File: src/rtl/fifo_pkg.sv
// Shared definitions for the synchronous FIFO and its read-side burst master.
package fifo_pkg;

  localparam int WIDTH_DEF = 8;
  localparam int DEPTH_DEF = 16;

  typedef enum logic [1:0] {
    ST_IDLE  = 2'd0,
    ST_BURST = 2'd1,
    ST_FLUSH = 2'd2
  } state_t;

  // Occupancy counters need one extra bit so that a full FIFO (count == DEPTH) is representable.
  function automatic int cnt_w(input int depth);
    return $clog2(depth) + 1;
  endfunction

endpackage

File: src/rtl/fifo_out_buf.sv
// Two-entry valid/ready buffer carrying {last, data}; a word arriving while empty passes straight through.
module fifo_out_buf
  import fifo_pkg::*;
#(
  parameter int WIDTH = WIDTH_DEF
) (
  input  logic             clk,
  input  logic             rst,
  input  logic             wr_valid,
  input  logic             wr_last,
  input  logic [WIDTH-1:0] wr_data,
  input  logic             rd_ready,
  output logic             rd_valid,
  output logic             rd_last,
  output logic [WIDTH-1:0] rd_data,
  output logic [1:0]       occ
);

  logic           v0, v1;
  logic [WIDTH:0] e0, e1;
  logic [WIDTH:0] wr_ent;
  logic           fire;

  assign wr_ent   = {wr_last, wr_data};
  assign rd_valid = v0 | wr_valid;
  assign {rd_last, rd_data} = v0 ? e0 : (wr_valid ? wr_ent : '0);
  assign fire     = rd_valid & rd_ready;
  assign occ      = {1'b0, v0} + {1'b0, v1};

  // e0 is always the head; e1 only fills when the head is stalled and another word lands.
  always_ff @(posedge clk) begin
    if (rst) begin
      v0 <= 1'b0;
      v1 <= 1'b0;
      e0 <= '0;
      e1 <= '0;
    end else begin
      case ({v1, v0})
        2'b00: begin
          if (wr_valid && !rd_ready) begin
            e0 <= wr_ent;
            v0 <= 1'b1;
          end
        end
        2'b01: begin
          if (fire) begin
            if (wr_valid) e0 <= wr_ent;
            else          v0 <= 1'b0;
          end else if (wr_valid) begin
            e1 <= wr_ent;
            v1 <= 1'b1;
          end
        end
        default: begin
          if (fire) begin
            e0 <= e1;
            if (wr_valid) e1 <= wr_ent;
            else          v1 <= 1'b0;
          end
        end
      endcase
    end
  end

endmodule

File: src/rtl/fifo_burst_reader.sv
// Read-side master for the synchronous FIFO: pops fixed or flush-length bursts into a valid/ready stream.
module fifo_burst_reader
  import fifo_pkg::*;
#(
  parameter  int WIDTH     = WIDTH_DEF,
  parameter  int DEPTH     = DEPTH_DEF,
  parameter  int BURST_LEN = 4,
  localparam int CNT_W     = cnt_w(DEPTH)
) (
  input  logic             clk,
  input  logic             rst,
  output logic             fifo_rd_en,
  input  logic [WIDTH-1:0] fifo_data_out,
  input  logic             fifo_empty,
  input  logic [CNT_W-1:0] fifo_count,
  input  logic             flush,
  output logic [WIDTH-1:0] m_data,
  output logic             m_valid,
  input  logic             m_ready,
  output logic             m_last,
  output logic             busy,
  output logic [15:0]      burst_done_cnt
);

  localparam logic [CNT_W-1:0] BURST_CNT = CNT_W'(BURST_LEN);
  localparam logic [CNT_W-1:0] ONE       = CNT_W'(1);

  state_t           state;
  logic [CNT_W-1:0] issue_left;
  logic [CNT_W-1:0] emit_left;
  logic             inflight_p1;
  logic             last_p1;
  logic [1:0]       occ;
  logic             pop_out;

  assign pop_out = m_valid & m_ready;
  assign busy    = (state != ST_IDLE);

  // Never let buffered + in-flight words exceed the two buffer slots.
  assign fifo_rd_en = !rst && (state != ST_IDLE) && (issue_left != '0) && !fifo_empty &&
                      (({1'b0, occ} + {2'b00, inflight_p1}) < (3'd2 + {2'b00, pop_out}));

  always_ff @(posedge clk) begin
    if (rst) begin
      state          <= ST_IDLE;
      issue_left     <= '0;
      emit_left      <= '0;
      inflight_p1    <= 1'b0;
      last_p1        <= 1'b0;
      burst_done_cnt <= '0;
    end else begin
      inflight_p1 <= fifo_rd_en;
      last_p1     <= fifo_rd_en && (issue_left == ONE);
      case (state)
        ST_IDLE: begin
          if (fifo_count >= BURST_CNT) begin
            state      <= ST_BURST;
            issue_left <= BURST_CNT;
            emit_left  <= BURST_CNT;
          end else if (flush && (fifo_count != '0)) begin
            state      <= ST_FLUSH;
            issue_left <= fifo_count;
            emit_left  <= fifo_count;
          end
        end
        default: begin
          if (fifo_rd_en) issue_left <= issue_left - ONE;
          if (pop_out)    emit_left  <= emit_left - ONE;
          if (pop_out && (emit_left == ONE)) begin
            state          <= ST_IDLE;
            burst_done_cnt <= burst_done_cnt + 16'd1;
          end
        end
      endcase
    end
  end

  // The word popped with issue_left == 1 is the burst's final word; its tag travels with the data.
  fifo_out_buf #(.WIDTH(WIDTH)) u_out_buf (
    .clk      (clk),
    .rst      (rst),
    .wr_valid (inflight_p1),
    .wr_last  (last_p1),
    .wr_data  (fifo_data_out),
    .rd_ready (m_ready),
    .rd_valid (m_valid),
    .rd_last  (m_last),
    .rd_data  (m_data),
    .occ      (occ)
  );

endmodule

File: config.mk
export PLATFORM = ihp-sg13g2
export DESIGN_NAME = fifo_burst_reader
export DESIGN_NICKNAME = d
export VERILOG_FILES = /design/src/rtl/fifo_pkg.sv /design/src/rtl/fifo_out_buf.sv /design/src/rtl/fifo_burst_reader.sv
export SDC_FILE = /design/constraint.sdc
export NUM_CORES = 1
export LEC_CHECK = 0
export ABC_AREA = 1
export ABC_CLOCK_PERIOD_IN_PS = 4400
export BUFFER_PORTS_ARGS = -buffer_cell sg13g2_buf_2
export CAP_MARGIN = 20
export CORE_MARGIN = 17
export CORE_UTILIZATION = 62
export CTS_BUF_LIST = sg13g2_buf_4
export DETAILED_ROUTE_END_ITERATION = 8
export GPL_ROUTABILITY_DRIVEN = 0
export HOLD_SLACK_MARGIN = 0.08
export PLACE_DENSITY = 0.95
export SYNTH_ARGS = -nofsm -noshare
export SYNTH_HDL_FRONTEND = slang
export SYNTH_SLANG_ARGS = --single-unit
File: constraint.sdc
create_clock -name clk -period 4.4 [get_ports clk]
set_clock_uncertainty 0.15 [all_clocks]
set_input_delay 0.44 -clock clk [delete_from_list [all_inputs] [get_ports clk]]
set_output_delay 0.44 -clock clk [all_outputs]
set_load 0.005 [all_outputs]
* Word-level counts from Yosys, hierarchy flattened
Index checks and enable logic that the tools add are counted.
** Operators by class
- Add/sub/neg operators :: 6
- Magnitude comparators :: 2
- Equality and inequality tests :: 10
- Multiplexer cells :: 28
- Bitwise logic cells :: 4
- Reductions and logical operators :: 30
** Operators with widths (number)
- $mux W9 :: 9
- $pmux W9 S2 :: 2
- $mux W5 :: 6
- $add A16 B1 Y16 const B :: 1
- $reduce_bool A2 Y1 :: 7
- $eq A5 B1 Y1 const B :: 2
- $reduce_bool A5 Y1 :: 2
- $sub A5 B1 Y5 const B :: 2
- $logic_and A1 B1 Y1 :: 8
- $mux W2 :: 4
- $ne A2 B2 Y1 const B :: 4
- $reduce_and A2 Y1 :: 4
- $reduce_and A4 Y1 :: 2
- $ge A5 B3 Y1 const B :: 1
- $mux W1 :: 5
- $reduce_and A5 Y1 :: 1
- $logic_not A2 Y1 :: 2
- $ne A2 B1 Y1 const B :: 2
- $pmux W1 S2 :: 2
- $add A2 B1 Y3 :: 1
- $add A2 B1 Y3 const A :: 1
- $logic_not A1 Y1 :: 3
- $lt A3 B3 Y1 :: 1
- $ne A3 B3 Y1 const B :: 1
- 6 further kinds :: 7
** Storage, ports and cells
- Register bits :: 50
- Word-level logic and storage cells :: 90

* Longest topological paths before layout
Gate-level depths: netlist of the first run.
- Depth in word-level cells :: 7
- Gate-level depth with buffers :: 12
- Depth with buffers taken out :: 12

* Modules after synthesis
Synthesis of the first run repeated with hierarchy kept, for this count alone.
** Second synthesis, totals
- Cell total of the unflattened synthesis :: 364
- Area, all modules :: 5049.3 um2
** By module, submodules not included
- fifo_burst_reader :: instances 1, cells each 186, area each 2806.7 um2, seq. area each 1469.7 um2
- fifo_out_buf :: instances 1, cells each 178, area each 2242.6 um2, seq. area each 979.8 um2

* Worst setup path after synthesis of the first run
Ideal clock, no wire load.
- Kind :: input to register
- Start point :: in m_ready
- End point :: reg burst_done_cnt[15]
- Library setup time :: 120 ps
- Arrival time :: 1432 ps
- Data required time :: 4130 ps
- Setup slack :: 2698 ps
- Stages :: 9
- Buffers on the path :: 0
- Path through :: inv_2 > a21oi_2 > nand3_1 > nor3_2 > nand4_1 > nor3_2 > nand3_1 > nand2b_2 > nor2b_2
** Between the ends
- Word-level cells in the longest chain between the ends :: 3
** RTL lines
- start, declared :: RTL line fifo_burst_reader.sv:19 : input logic m_ready,
- $and A1 B1 Y1 :: RTL line fifo_burst_reader.sv:36 : assign pop_out = m_valid & m_ready;
- $logic_and A1 B1 Y1 :: RTL line fifo_burst_reader.sv:69 : if (pop_out && (emit_left == ONE)) begin
- $reduce_and A2 Y1 (no line)
- end signal, assigned :: RTL line fifo_burst_reader.sv:71 : burst_done_cnt <= burst_done_cnt + 16'd1;
- end, declared :: RTL line fifo_burst_reader.sv:22 : output logic [15:0] burst_done_cnt
No other way between the ends.
A chain may end at the register's enable or synchronous reset.

* Final worst setup path of the first run
- Start point :: reg u_out_buf.v0
- End point :: out fifo_rd_en
** Between the ends
- Word-level cells in the longest chain between the ends :: 5
- Elaborated cells between the ends (all ways) :: 7
- Those cells by class :: 3 x add/sub; 1 x order compare; 2 x bitwise; 1 x reduce/logical
** RTL lines
- start, declared :: RTL line fifo_out_buf.sv:19 : logic v0, v1;
- start signal, assigned :: RTL line fifo_out_buf.sv:33 : v0 <= 1'b0;
- start signal, assigned :: RTL line fifo_out_buf.sv:42 : v0 <= 1'b1;
- start signal, assigned :: RTL line fifo_out_buf.sv:48 : else v0 <= 1'b0;
- $or A1 B1 Y1 :: RTL line fifo_out_buf.sv:25 : assign rd_valid = v0 | wr_valid;
- $and A1 B1 Y1 :: RTL line fifo_burst_reader.sv:36
- $add A2 B1 Y3 :: RTL line fifo_burst_reader.sv:41 : (({1'b0, occ} + {2'b00, inflight_p1}) < (3'd2 + {2'b00, pop_out}));
- $lt A3 B3 Y1 * :: RTL line fifo_burst_reader.sv:41
- $logic_and A1 B1 Y1 * :: RTL line fifo_burst_reader.sv:40 : assign fifo_rd_en = !rst && (state != ST_IDLE) && (issue_left != '0) && !fifo_empty &&
- end, declared :: RTL line fifo_burst_reader.sv:12 : output logic fifo_rd_en,
Mark *: on every way between the ends. The rest lies on a longest branch, timed or not.

==> impl_summary.md, run 1 <==
Critical path
The startpoint identified for the worst register-to-register timing path is emit_left[0]. The required time reported for the critical path endpoint is 3810 ps. The critical path is of the reg -> out type. The worst setup path is captured at an output port. Of all nets on the critical path, the largest fanout is 8. The most critical setup path has its startpoint at u_out_buf.v0. STA puts the critical path data arrival time at approximately 1300 ps. The worst setup path is launched from a flip-flop.

Die
The initial utilization of the core area, before any placement, comes to 65.3%. The total number of placement rows is 22. The die outline height is ~120 um. The core region is 0.00722 sq mm. Across the placement rows, the number of tap cells is 0. The number of ports placed on the die boundary is 46.

The die area is 0.0147 sq mm. The floorplan die width is 121 um.

Synth
The proportion of synthesized chip area in sequential cells is 51.9%. In this run the biggest area consumer among cell types represents 51.9% of the synthesized area. The most frequently used flop master after synthesis is sg13g2_dfrbpq_1. Sorting the synthesized cells by area gives the leading types as sg13g2_dfrbpq_1 52%, sg13g2_a21oi_1 8.1%, sg13g2_o21ai_1 7.7%, sg13g2_nor2_1 5.7%, sg13g2_inv_1 5.3%. The average footprint of a synthesized cell is approximately 15 sq um. After synthesis the cells add up to about 0.0047 sq mm.

The synthesized instance count is 321. The synthesized design spends more area on one cell type than any other, namely sg13g2_dfrbpq_1. The total of flip-flops plus latches after synthesis is 50. The number of unique standard cell types used by synthesis is 29. The number of warning messages in the yosys log is 1.

Clock network
Clock tree synthesis found a total of 50 sinks. The post-CTS setup buffer count is 0. Clock latency on the worst-skew pair, taken at its later pin, is ~230 ps. The number of buffers created by CTS is 9. The post-cts resize count is 0. The clock passes through at most 2 buffers.

The CTS tree is built. After clock tree synthesis, the clock-pin slew on the worst setup and hold paths is 50 ps. The count of hold buffers inserted by post-cts repair is 0. The number of levels the H-tree was split into is 3. In this run the clock root is driven by a sg13g2_buf_4.

Power
The analysis attributes to cell leakage a power of 123 nW. The areal power density over the cells is 157 mW/mm^2. The largest vdd supply drop is 0.00199 V.

STA
The worst max-slew margin expressed relative to the limit is 88.0%. Setup violations remaining at the end of the flow were counted as 0. Setup repair after global routing left no endpoint under its margin. For the pin with the worst max-slew slack, the measured transition is between 300 and 400 ps. The final-report hold violation count is 0. The total negative slack for setup checks is 0 ps.

The worst setup slack after layout is 2470 ps. The number of pins with negative max-slew slack in the final report is 0. The max-fanout violation count is 0.

For the finished layout, the period the worst path requires is 1930 ps. Timing would allow up to 0.519 GHz. The final cycle utilization of the critical path is 43.8%.

Route
The via density per instance is about 5.4. The starting DRC count in detailed routing is between 100 and 150. The first-pass iteration count of the detailed router is 4. The post-route Metal2 wirelength is between 4 and 5 mm. The count of unresolved DRC violations after routing is 0.

The wire length per cell is 19.5 um. The total vias in the final route is 2368. The detail route stage leaves a number of antenna-violating nets equal to 0. The detailed-routed wire length on Metal4 is 555 um. The routed design uses 3.36 mm of Metal3 wire. The overall routed net length is 8.52 mm.

Layout
The count of fill cells added during filler insertion is 326. The sequential cells in the finished layout cover a total of 0.00245 sq mm. Measured on the finished design, the core utilization comes to 78.8%. The net count of the finished layout is between 400 and 500.

The layout-stage area growth over the synthesis result is 20.7%. 0 antenna diodes ended up in the layout. The multi-input gate area in the final layout is ~0.0019 sq mm. The proportion of layout cells with a drive suffix above 1 is 16.2%.

The final instance area is 0.00569 sq mm.

Place
The pre-CTS setup slack is 2400 ps. The wire-length estimate of the detail-placed layout is 6.81 mm. The count of buffers added on input and output ports is 45. The placed instances occupy a cell area of between 0.005 and 0.006 sq mm.

Global route
The wire length of the first global-routing pass is 13.6 mm. The maximum number of pins on one net before global-route repair is 9. The number of global-route vias before repair is 2276.

The initial antenna violation count is 0. The global-route total usage across every layer is approximately 8.3%. After global routing the overflow that remains totals 0.

Status
The run finished with clean final reports.

Min path
The tightest min-delay check is of the reg -> reg type. The startpoint of the lowest-slack hold path is u_out_buf.e1[7].

Job
Across the run, the number of max-cap violations was 0.
[cells by family (layout without fill, tap and decap cells)]
logic type / after synthesis / in the layout / synth area share [%]
and+or+nand+nor: 115 / 115 / 20.8
DFF: 50 / 50 / 51.9
AOI/OAI and AO/OA: 90 / 90 / 17.9
xor gates and xnor gates: 5 / 5 / 1.54
buffers and inverters: 60 / 127 / 7.62
other: 1 / 50 / 0.154
[metal layers]
metal | vias to the layer above | part of all wire (%) | global-route usage, %
Metal5 | - | 0.14 | 0
Metal1 | 1278 | - | -
Metal4 | 2 | 6.5 | 0.194
Metal2 | 995 | 54 | 22.9
Metal3 | 93 | 39 | 11.4
[final cells by class]
class                   instances  area share (%)
clock buffers                   9            2.29
flip-flops and latches         50            43.0
repair buffers                 61            9.21
tie cells                      50            6.37
inverters                      51            5.16
multi-input cells             210            33.4
clock inverters                 6           0.574
[Yosys cell counts (all sizes together) (2+ instances only)]
cell type and number:
inv 51, nor2b 4, dfrbpq 50, o21ai 40
nor2 41, xnor2 5, nand2b 3, buf 9
a21oi 43, nand4 3, nor3 21, and2 2
a221oi 3, nand3 5, a22oi 4, nand2 32
[flip-flops by register name (all words and copies together), names as in the netlist]
register        count
burst_done_cnt     16
u_out_buf.v1        1
emit_left           5
u_out_buf.e1        9
u_out_buf.v0        1
u_out_buf.e0        9
issue_left          5
last_p1             1
inflight_p1         1
state               2
[worst max-delay path, cell delays in order, from the launching register on]
cell and delay (ps):
sg13g2_dfrbpq_1 260, sg13g2_inv_2 60, sg13g2_buf_1 160, sg13g2_a21oi_1 80, sg13g2_nand2_1 70, sg13g2_nand2_1 70
sg13g2_nor3_1 260, sg13g2_buf_2 160
[where the power goes]
group	switching, mW	total [mW]	internal [mW]
clock network	0.0964	0.176	0.0794
logic	0.0482	0.0762	0.0279
registers	0.00941	0.641	0.632
total	0.154	0.893	0.739
[stage by stage]
step,hold WS [ps],instances,power (mW)
final,143,437,0.893
after floorplan,117,370,0.699
after CTS,144,437,0.897
after global routing,157,437,0.923
after global placement,126,422,0.718
after detailed placement,132,422,0.724
[cells in the final DEF, fill, tap and decap left out, drive strengths merged, types with 2 or more instances in the layout]
master / Yosys / routed
xnor2: 5 / 5
tiehi: 1 / 50
a22oi: 4 / 4
inv: 51 / 57
and2: 2 / 2
nand3: 5 / 5
nand2: 32 / 32
nand4: 3 / 3
nor2b: 4 / 4
o21ai: 40 / 40
a221oi: 3 / 3
nand2b: 3 / 3
buf: 9 / 70
nor3: 21 / 21
dfrbpq: 50 / 50
a21oi: 43 / 43
nor2: 41 / 41
[final timing paths]
check	cells past startpoint	end	slack (ps)
setup / recovery	7	fifo_rd_en	2470
hold / removal	2	u_out_buf.e1[7]	140
setup reg to reg	10	burst_done_cnt[15]	2600
hold reg to reg	2	u_out_buf.e1[7]	140
Note: power is estimated with default switching activity, not from simulation.
==> run 2, diff against run 1 <==
--- a/config.mk
+++ b/config.mk
@@ -5,17 +5,17 @@
 export SDC_FILE = /design/constraint.sdc
 export NUM_CORES = 1
 export LEC_CHECK = 0
-export ABC_AREA = 1
-export ABC_CLOCK_PERIOD_IN_PS = 4400
+export ABC_AREA = 0
+export ABC_CLOCK_PERIOD_IN_PS = 1700
 export BUFFER_PORTS_ARGS = -buffer_cell sg13g2_buf_2
 export CAP_MARGIN = 20
 export CORE_MARGIN = 17
-export CORE_UTILIZATION = 62
+export CORE_UTILIZATION = 53
 export CTS_BUF_LIST = sg13g2_buf_4
 export DETAILED_ROUTE_END_ITERATION = 8
 export GPL_ROUTABILITY_DRIVEN = 0
 export HOLD_SLACK_MARGIN = 0.08
-export PLACE_DENSITY = 0.95
+export PLACE_DENSITY = 0.89
 export SYNTH_ARGS = -nofsm -noshare
 export SYNTH_HDL_FRONTEND = slang
 export SYNTH_SLANG_ARGS = --single-unit
==> constraint.sdc (replaced) <==
create_clock -name clk -period 1.7 [get_ports clk]
set_clock_uncertainty 0.15 [all_clocks]
set_input_delay 0.17 -clock clk [delete_from_list [all_inputs] [get_ports clk]]
set_output_delay 0.17 -clock clk [all_outputs]
set_load 0.005 [all_outputs]
==> run 2 against run 1 <==
First-iteration DRC count is 55% higher. Clock power rose to 2.7 times the previous value. Die area grew 18%. Register-to-register slack got worse by 2400 ps. Critical path depth down 2. Highest routed layer is now Metal4. Non-clock buffer count grew 23. Sequential power grew to 2.5 times the previous value. Largest cell class unchanged. Utilization is 11 points lower. Sequential cell count stayed put. Worst hold slack got worse by 45 ps. Combinational power up 130%.
==> impl_summary.md, run 2 <==
Job
The count of maximum capacitance violations was 0 (unchanged).

Die
The die area was 0.0174 sq mm (+18%). The standard cell core area came to 0.00921 sq mm (+27%). The number of ports placed on the die boundary came to 46 (unchanged). The tap cell count is 0 (unchanged). The floorplan die width came to 132 um (+8.9%). The total number of placement rows is 25 (+14%). The initial standard-cell utilization of the core is 55.2% (-10 points). The die outline height is 132 um (+8.9%).

Layout
The number of flip-flops in the largest register came to 16 (unchanged). In the final layout, the registers with the most flip-flops are burst_done_cnt (16), u_out_buf.e0 (9), u_out_buf.e1 (9). The utilization of the core after routing is 67.4% (-11 points). The net count of the finished layout is 471 (+4.4%). The multi-input gate area in the final layout is 0.00236 sq mm (+24%). The count of fill cells added during filler insertion is 480 (+47%).

The count of antenna diodes in the layout is 0 (unchanged). The count of non-filler cells in the finished layout was 457 (+4.6%). The area growth from synthesis to layout is 22.1%. The proportion of layout cells with a drive suffix above 1 came to 13.3% (-2.9 points). The area of all sequential standard cells was 0.00245 sq mm (unchanged). The register with the highest flop count is burst_done_cnt. In the layout the commonest cells are 50 x sg13g2_dfrbpq_1, 50 x sg13g2_tiehi, 49 x sg13g2_buf_2.

Clock network
The latest clock arrival within the worst-skew pair is 230 ps (about the same). The number of buffers created by CTS is 9 (unchanged). The clock root buffer is sg13g2_buf_4.

The number of levels the H-tree was split into is 3 (unchanged). TritonCTS built the clock tree. The post-CTS clock slew at the launch and capture registers of the worst setup and hold paths is 50 ps (about the same). The sink count of the clock tree came to 50 (unchanged). The maximum buffer depth of the clock tree is 2 (unchanged).

STA
The worst max-slew margin expressed relative to the limit is 87.7% (-0.33 points). The maximum clock rate is 0.651 GHz. The number of pins with negative max-slew slack in the final report is 0 (unchanged).

The final-report hold violation count was 0 (unchanged). The final setup violation count came to 0 (unchanged). The max-fanout violation count came to 0 (unchanged). The actual transition at the worst max-transition pin is 309 ps (+8.37 ps). In the finished design, the share of the clock period the worst path needs comes to 90.4%. The clock period minus worst slack is 1540 ps. Setup repair after global routing left no endpoint under its margin. The total negative slack for setup checks is 0 ps (unchanged).

Status
The run finished with clean final reports.

Power
The overall power consumption is 2.28 mW (+160%). The clock network power share came to 20.8% (+1.1 points). The sequential share of power is 71.5% (-0.3 points). The net switching power was 0.383 mW (+150%).

The largest vdd supply drop is 0.00238 V (+20%). The static leakage is 213 nW (+73%). The switching share of power is 16.8% (-0.41 points).

The relative contribution of combinational cells to total power is 7.6% (-0.9 points). The cell internal power dissipation is 1.89 mW (+160%). The areal power density over the cells is 367 mW/mm^2 (+130%).

Synth
Ranked by instance count, the synthesized netlist is headed by 50 x sg13g2_dfrbpq_1, 42 x sg13g2_nand2_1, 38 x sg13g2_nor2_1, 25 x sg13g2_o21ai_1, 21 x sg13g2_a21oi_1. The number of warning messages in the yosys log came to 1 (unchanged). In the post-synthesis netlist, the cell with the most instances is sg13g2_dfrbpq_1. The average footprint of a synthesized cell is 15.6 sq um (+6.2%). The proportion of synthesized chip area in sequential cells was 48.2% (-3.8 points). The total of flip-flops plus latches after synthesis came to 50 (unchanged). The top cell type's share of synthesized area is 48.2% (-3.8 points).

The post-synthesis cell type with the largest combined area is sg13g2_dfrbpq_1. The cell area after synthesis was 0.00508 sq mm (+7.8%). The synthesized instance count is 326 (+1.6%). The most used flip-flop cell after synthesis is sg13g2_dfrbpq_1. Ranked by total cell area, the synthesized netlist is headed by sg13g2_dfrbpq_1 48%, sg13g2_nand2_1 6.0%, sg13g2_nor2_1 5.4%, sg13g2_o21ai_1 4.5%, sg13g2_a21oi_1 3.7%. The number of unique standard cell types used by synthesis is 30 (+3.4%).

Route
The number of antenna-violating nets in the routed design is 0 (unchanged). The wire length per cell was 20.0 um (+2.7%). The first-pass iteration count of the detailed router is 4 (unchanged).

The total vias in the final route is 2563 (+8.2%). The starting DRC count in detailed routing is 223 (+55%). The count of unresolved DRC violations after routing was 0 (unchanged).

The via density per instance is 5.61 (+3.5%). The overall routed net length is 9.15 mm (+7.4%).

Critical path
The setup path with the least slack is of type reg -> reg. The sort of element at the start of the critical path is a flip-flop. The endpoint arrival time on the critical path came to 1490 ps (+150 ps). The kind of end point of the critical path is a flip-flop. The peak fanout along the critical path is 6 (-2). The required time reported for the critical path endpoint came to 1660 ps (-2150 ps).

Place
The count of buffers inserted at the top-level ports came to 45 (unchanged). The HPWL after detailed placement is 7.17 mm (+5.2%). The cell count after placement was 431 (+2.1%).

Global route
The wire length of the first global-routing pass came to 15.2 mm (+12%). The total congestion overflow was 0 (unchanged). The global-route total usage across every layer is 7.50% (-0.79 points). The maximum number of pins on one net before global-route repair is 9 (unchanged).

The number of global-route vias before repair came to 2574 (+13%). The initial antenna violation count is 0 (unchanged).

Min path
The path category of the worst min-delay check is in -> reg.
[run 2: per-stage QoR]
step | hold WS (ps) | setup WS, ps | area (sq um)
5_1_grt | 97.7 | 48.9 | 6210
3_3_place_gp | 122 | 307 | 5860
2_1_floorplan | 109 | 283 | 5440
6_report | 97.4 | 163 | 6210
3_5_place_dp | 129 | 241 | 5860
4_1_cts | 81.1 | 102 | 6200
[run 2: repair_timing]
action                     CTS  global route
hold buffers                11             0
hold endpoints to repair    12             0
gates resized for setup      0             3
setup endpoints to repair    0             1
setup buffers                0             0
[run 2: final timing paths]
kind	startpoint	slack (ps)	endpoint	cells after the start
setup / recovery	burst_done_cnt[1]	160	burst_done_cnt[14]	5
hold / removal	fifo_count[1]	100	emit_left[1]	4
setup reg to reg	burst_done_cnt[1]	160	burst_done_cnt[14]	5
hold reg to reg	issue_left[4]	140	issue_left[4]	1
[run 2: per-layer routing]
metal	GRT usage (%)	up-vias	wire, um
Metal5	0	-	0
Metal4	0.189	0	352
Metal3	11.0	67	3780
Metal2	19.9	1133	5020
Metal1	-	1363	-
[run 2: cell families after synthesis]
group	after synthesis	synth area share (%)
AO/OA/AOI/OAI	52	9.56
XOR/XNOR	16	4.57
buffers and inverters	30	5.25
flip-flops	50	48.2
multiplexers	9	3.21
other	1	0.143
AND/OR/NAND/NOR	168	29.1
[run 2: area by class of cell]
| type | instances | share of cell area, % |
|---|---|---|
| tie cells | 50 | 5.85 |
| inverters | 13 | 1.17 |
| clock inverters | 6 | 0.526 |
| clock buffers | 9 | 2.10 |
| multi-input cells | 245 | 38.0 |
| repair buffers | 84 | 12.9 |
| flip-flops and latches | 50 | 39.5 |
[run 2: power groups by stage]
stage               Clock (mW)  Combinational [mW]  Sequential [mW]
global placement             0               0.149             1.65
global route             0.537               0.196             1.63
detailed placement           0               0.154             1.65
CTS                      0.493               0.170             1.63
floorplan                    0               0.110             1.65
finish                   0.474               0.174             1.63
[run 2: worst max-delay path, stage by stage (launching register included)]
cell and delay, ps:
sg13g2_dfrbpq_1 240, sg13g2_nand3_1 170, sg13g2_nor4_1 240, sg13g2_nand4_1 320, sg13g2_or3_1 210, sg13g2_a21oi_1 80
==> run 3, diff against run 2 <==
--- a/config.mk
+++ b/config.mk
@@ -6,16 +6,16 @@
 export NUM_CORES = 1
 export LEC_CHECK = 0
 export ABC_AREA = 0
-export ABC_CLOCK_PERIOD_IN_PS = 1700
+export ABC_CLOCK_PERIOD_IN_PS = 1500
 export BUFFER_PORTS_ARGS = -buffer_cell sg13g2_buf_2
 export CAP_MARGIN = 20
 export CORE_MARGIN = 17
-export CORE_UTILIZATION = 53
+export CORE_UTILIZATION = 58
 export CTS_BUF_LIST = sg13g2_buf_4
 export DETAILED_ROUTE_END_ITERATION = 8
 export GPL_ROUTABILITY_DRIVEN = 0
 export HOLD_SLACK_MARGIN = 0.08
-export PLACE_DENSITY = 0.89
+export PLACE_DENSITY = 0.92
 export SYNTH_ARGS = -nofsm -noshare
 export SYNTH_HDL_FRONTEND = slang
 export SYNTH_SLANG_ARGS = --single-unit
==> constraint.sdc (replaced) <==
create_clock -name clk -period 1.5 [get_ports clk]
set_clock_uncertainty 0.15 [all_clocks]
set_input_delay 0.15 -clock clk [delete_from_list [all_inputs] [get_ports clk]]
set_output_delay 0.15 -clock clk [all_outputs]
set_load 0.005 [all_outputs]
==> run 3 against run 2 <==
Critical path depth rose by 1. Utilization rose by 7.4 points. Cell count rose by 1.8%. Sequential share of layout area fell by 0.67 points. Largest cell class unchanged. Highest routed layer is now Metal5.
==> impl_summary.md, run 3 (synthesis results as in run 2) <==
Clock network
TritonCTS built the clock tree. The number of buffers created by CTS is 9 (unchanged). The number of levels the H-tree was split into is 3 (unchanged). The maximum buffer depth of the clock tree is 2 (unchanged). The post-CTS clock slew at the launch and capture registers of the worst setup and hold paths was 50 ps (about the same).

The latest clock arrival within the worst-skew pair is 230 ps (about the same). CTS placed an instance of sg13g2_buf_4 at the clock tree root. The sink count of the clock tree was 50 (unchanged).

Layout
The largest registers in the layout are burst_done_cnt (16), u_out_buf.e0 (9), u_out_buf.e1 (9). The count of antenna diodes in the layout is 0 (unchanged). The register with the highest flop count is burst_done_cnt. The layout-stage area growth over the synthesis result is 24.3%. The top cell types in the final layout, fill and taps aside, are 50 x sg13g2_tiehi, 50 x sg13g2_buf_2, 49 x sg13g2_dfrbpq_1.

The net count of the finished layout is 479 (+1.7%). The number of flip-flops in the largest register is 16 (unchanged). The proportion of layout cells with a drive suffix above 1 is 14.4% (+1.1 points).

Power
The static leakage is 165 nW (-22%). The largest vdd supply drop came to 0.00615 V (+160%). The areal power density over the cells is 407 mW/mm^2 (+11%). The overall power consumption is 2.57 mW (+13%).

Route
The first-pass iteration count of the detailed router is 4 (unchanged). The wire length per cell is 20.1 um (+0.27%). The post-route Metal2 wirelength is 5.34 mm (+6.5%).

The Metal3 wirelength from detailed routing came to 3.63 mm (-4.1%). The count of unresolved DRC violations after routing is 0 (unchanged). The overall routed net length came to 9.34 mm (+2.0%). The starting DRC count in detailed routing came to 196 (-12%). The total vias in the final route is 2574 (+0.43%).

The detailed-routed wire length on Metal4 is 365 um (+3.7%). The via density per instance was 5.54 (-1.3%). The number of antenna-violating nets in the routed design is 0 (unchanged).

Die
The floorplan die width is 128 um (-3.3%). The standard cell core area was 0.00845 sq mm (-8.3%). The die area was 0.0163 sq mm (-6.4%). The total number of placement rows came to 24 (-4.0%). The number of ports placed on the die boundary came to 46 (unchanged). The die outline height is 128 um (-3.3%). The tap cell count came to 0 (unchanged). The initial standard-cell utilization of the core was 60.2% (+5.0 points).

Critical path
The cell seen most often among critical-path stages is sg13g2_buf_4. The number of buffers and inverters on the critical path is 4 (+4). The cell with the biggest individual delay on the critical path is sg13g2_dfrbpq_2. The required time reported for the critical path endpoint is 1200 ps (-460 ps). The longest individual stage delay on the worst path came to 240 ps (-80 ps). The worst setup path is captured at an output port.

The type of the setup path with the least slack is reg -> out. The worst setup path is launched from a flip-flop. Among cell families on the critical path, the largest total delay comes from buffers and inverters. The slack of the worst reg-to-reg path is 110 ps (-50 ps). The endpoint arrival time on the critical path is 1130 ps (-360 ps). The peak fanout along the critical path is 8 (+2). Traced cell by cell, the critical path runs through buf_4 -> buf_4 -> buf_4 -> nand2_1 -> o21ai_1 -> buf_2.

STA
The max-fanout violation count is 0 (unchanged). Setup repair after global routing could not meet its margin everywhere. The worst path uses between 90 and 100% of the clock period. The actual transition at the worst max-transition pin is 257 ps (-51.6 ps). The worst max-slew margin expressed relative to the limit is 89.7% (+2.1 points). The smallest clock period supported by the final layout is computed as 1430 ps. The final-report hold violation count is 0 (unchanged). The total negative slack for setup checks is 0 ps (unchanged). The maximum clock rate is 0.702 GHz.

The number of pins with negative max-slew slack in the final report is 0 (unchanged). The final setup violation count is 0 (unchanged).

Global route
The wire length of the first global-routing pass was 15.4 mm (+0.80%). The maximum number of pins on one net before global-route repair is 9 (unchanged). The total congestion overflow came to 0 (unchanged).

The initial antenna violation count came to 0 (unchanged). The global-route total usage across every layer is 8.32% (+0.82 points). The number of global-route vias before repair is 2595 (+0.82%).

Job
The count of maximum capacitance violations is 0 (unchanged).

Status
The flow ran to the end, and the final reports show no timing, DRC or antenna violations.

Place
The count of buffers inserted at the top-level ports came to 45 (unchanged). The HPWL after detailed placement came to 7.14 mm (-0.31%).

Min path
The min-delay analysis places its worst path in the category in -> reg.
[run 3: per-layer routing]
layer | share of wire (%) | global-route usage (%) | vias to the layer above
Metal4 | 3.9 | 0.323 | 2
Metal3 | 39 | 11.5 | 59
Metal2 | 57 | 22.9 | 1136
Metal1 | - | - | 1377
Metal5 | 0.011 | 0 | -
[run 3: timing repair]
action | in CTS | in global routing
setup buffers | 0 | 1
gates resized for setup | 4 | 8
hold endpoints to repair | 21 | 0
hold buffers | 13 | 0
setup endpoints to repair | 4 | 8
pin swaps | 0 | 2
[run 3: worst register-to-register path, delay by kind of cell (launching register included)]
family                 cells  stage delay [ps]
AO/OA/AOI/OAI              1               70
AND/OR/NAND/NOR            4              660
flip-flops                 1              250
buffers and inverters      1              140
[run 3: report_power, final]
group / internal [mW] / switching, mW
registers: 1.83 / 0.0166
clock network: 0.233 / 0.287
logic: 0.0902 / 0.116
[run 3: final cells by class]
cell class | instances | area, sq um
Clock buffer | 9 | 131
Clock inverter | 6 | 32.7
Fill cell | 383 | 2130
Inverter | 13 | 72.6
Multi-Input combinational cell | 245 | 2370
Sequential cell | 50 | 2450
Tie cell | 50 | 363
Timing Repair Buffer | 92 | 898
[run 3: final timing paths]
| kind | from | end | cells past startpoint |
|---|---|---|---|
| worst max-delay path | inflight_p1 | m_data[1] | 6 |
| worst min-delay path | m_ready | state[0] | 4 |
| worst max register to register | burst_done_cnt[1] | burst_done_cnt[15] | 6 |
| worst min register to register | issue_left[4] | issue_left[4] | 1 |
[run 3: stage by stage]
stage                     hold slack, ps  setup slack, ps  std cells  utilization (%)  instance area [sq um]
after detailed placement             129             86.6        436             69.8                   5890
after global placement               119              140        436             69.8                   5890
after floorplan                      104             83.3        375                -                   5440
final                                108             74.9        465             74.8                   6320
after global routing                 110            -33.0        465             74.8                   6320
after CTS                            101             30.6        464             74.3                   6280
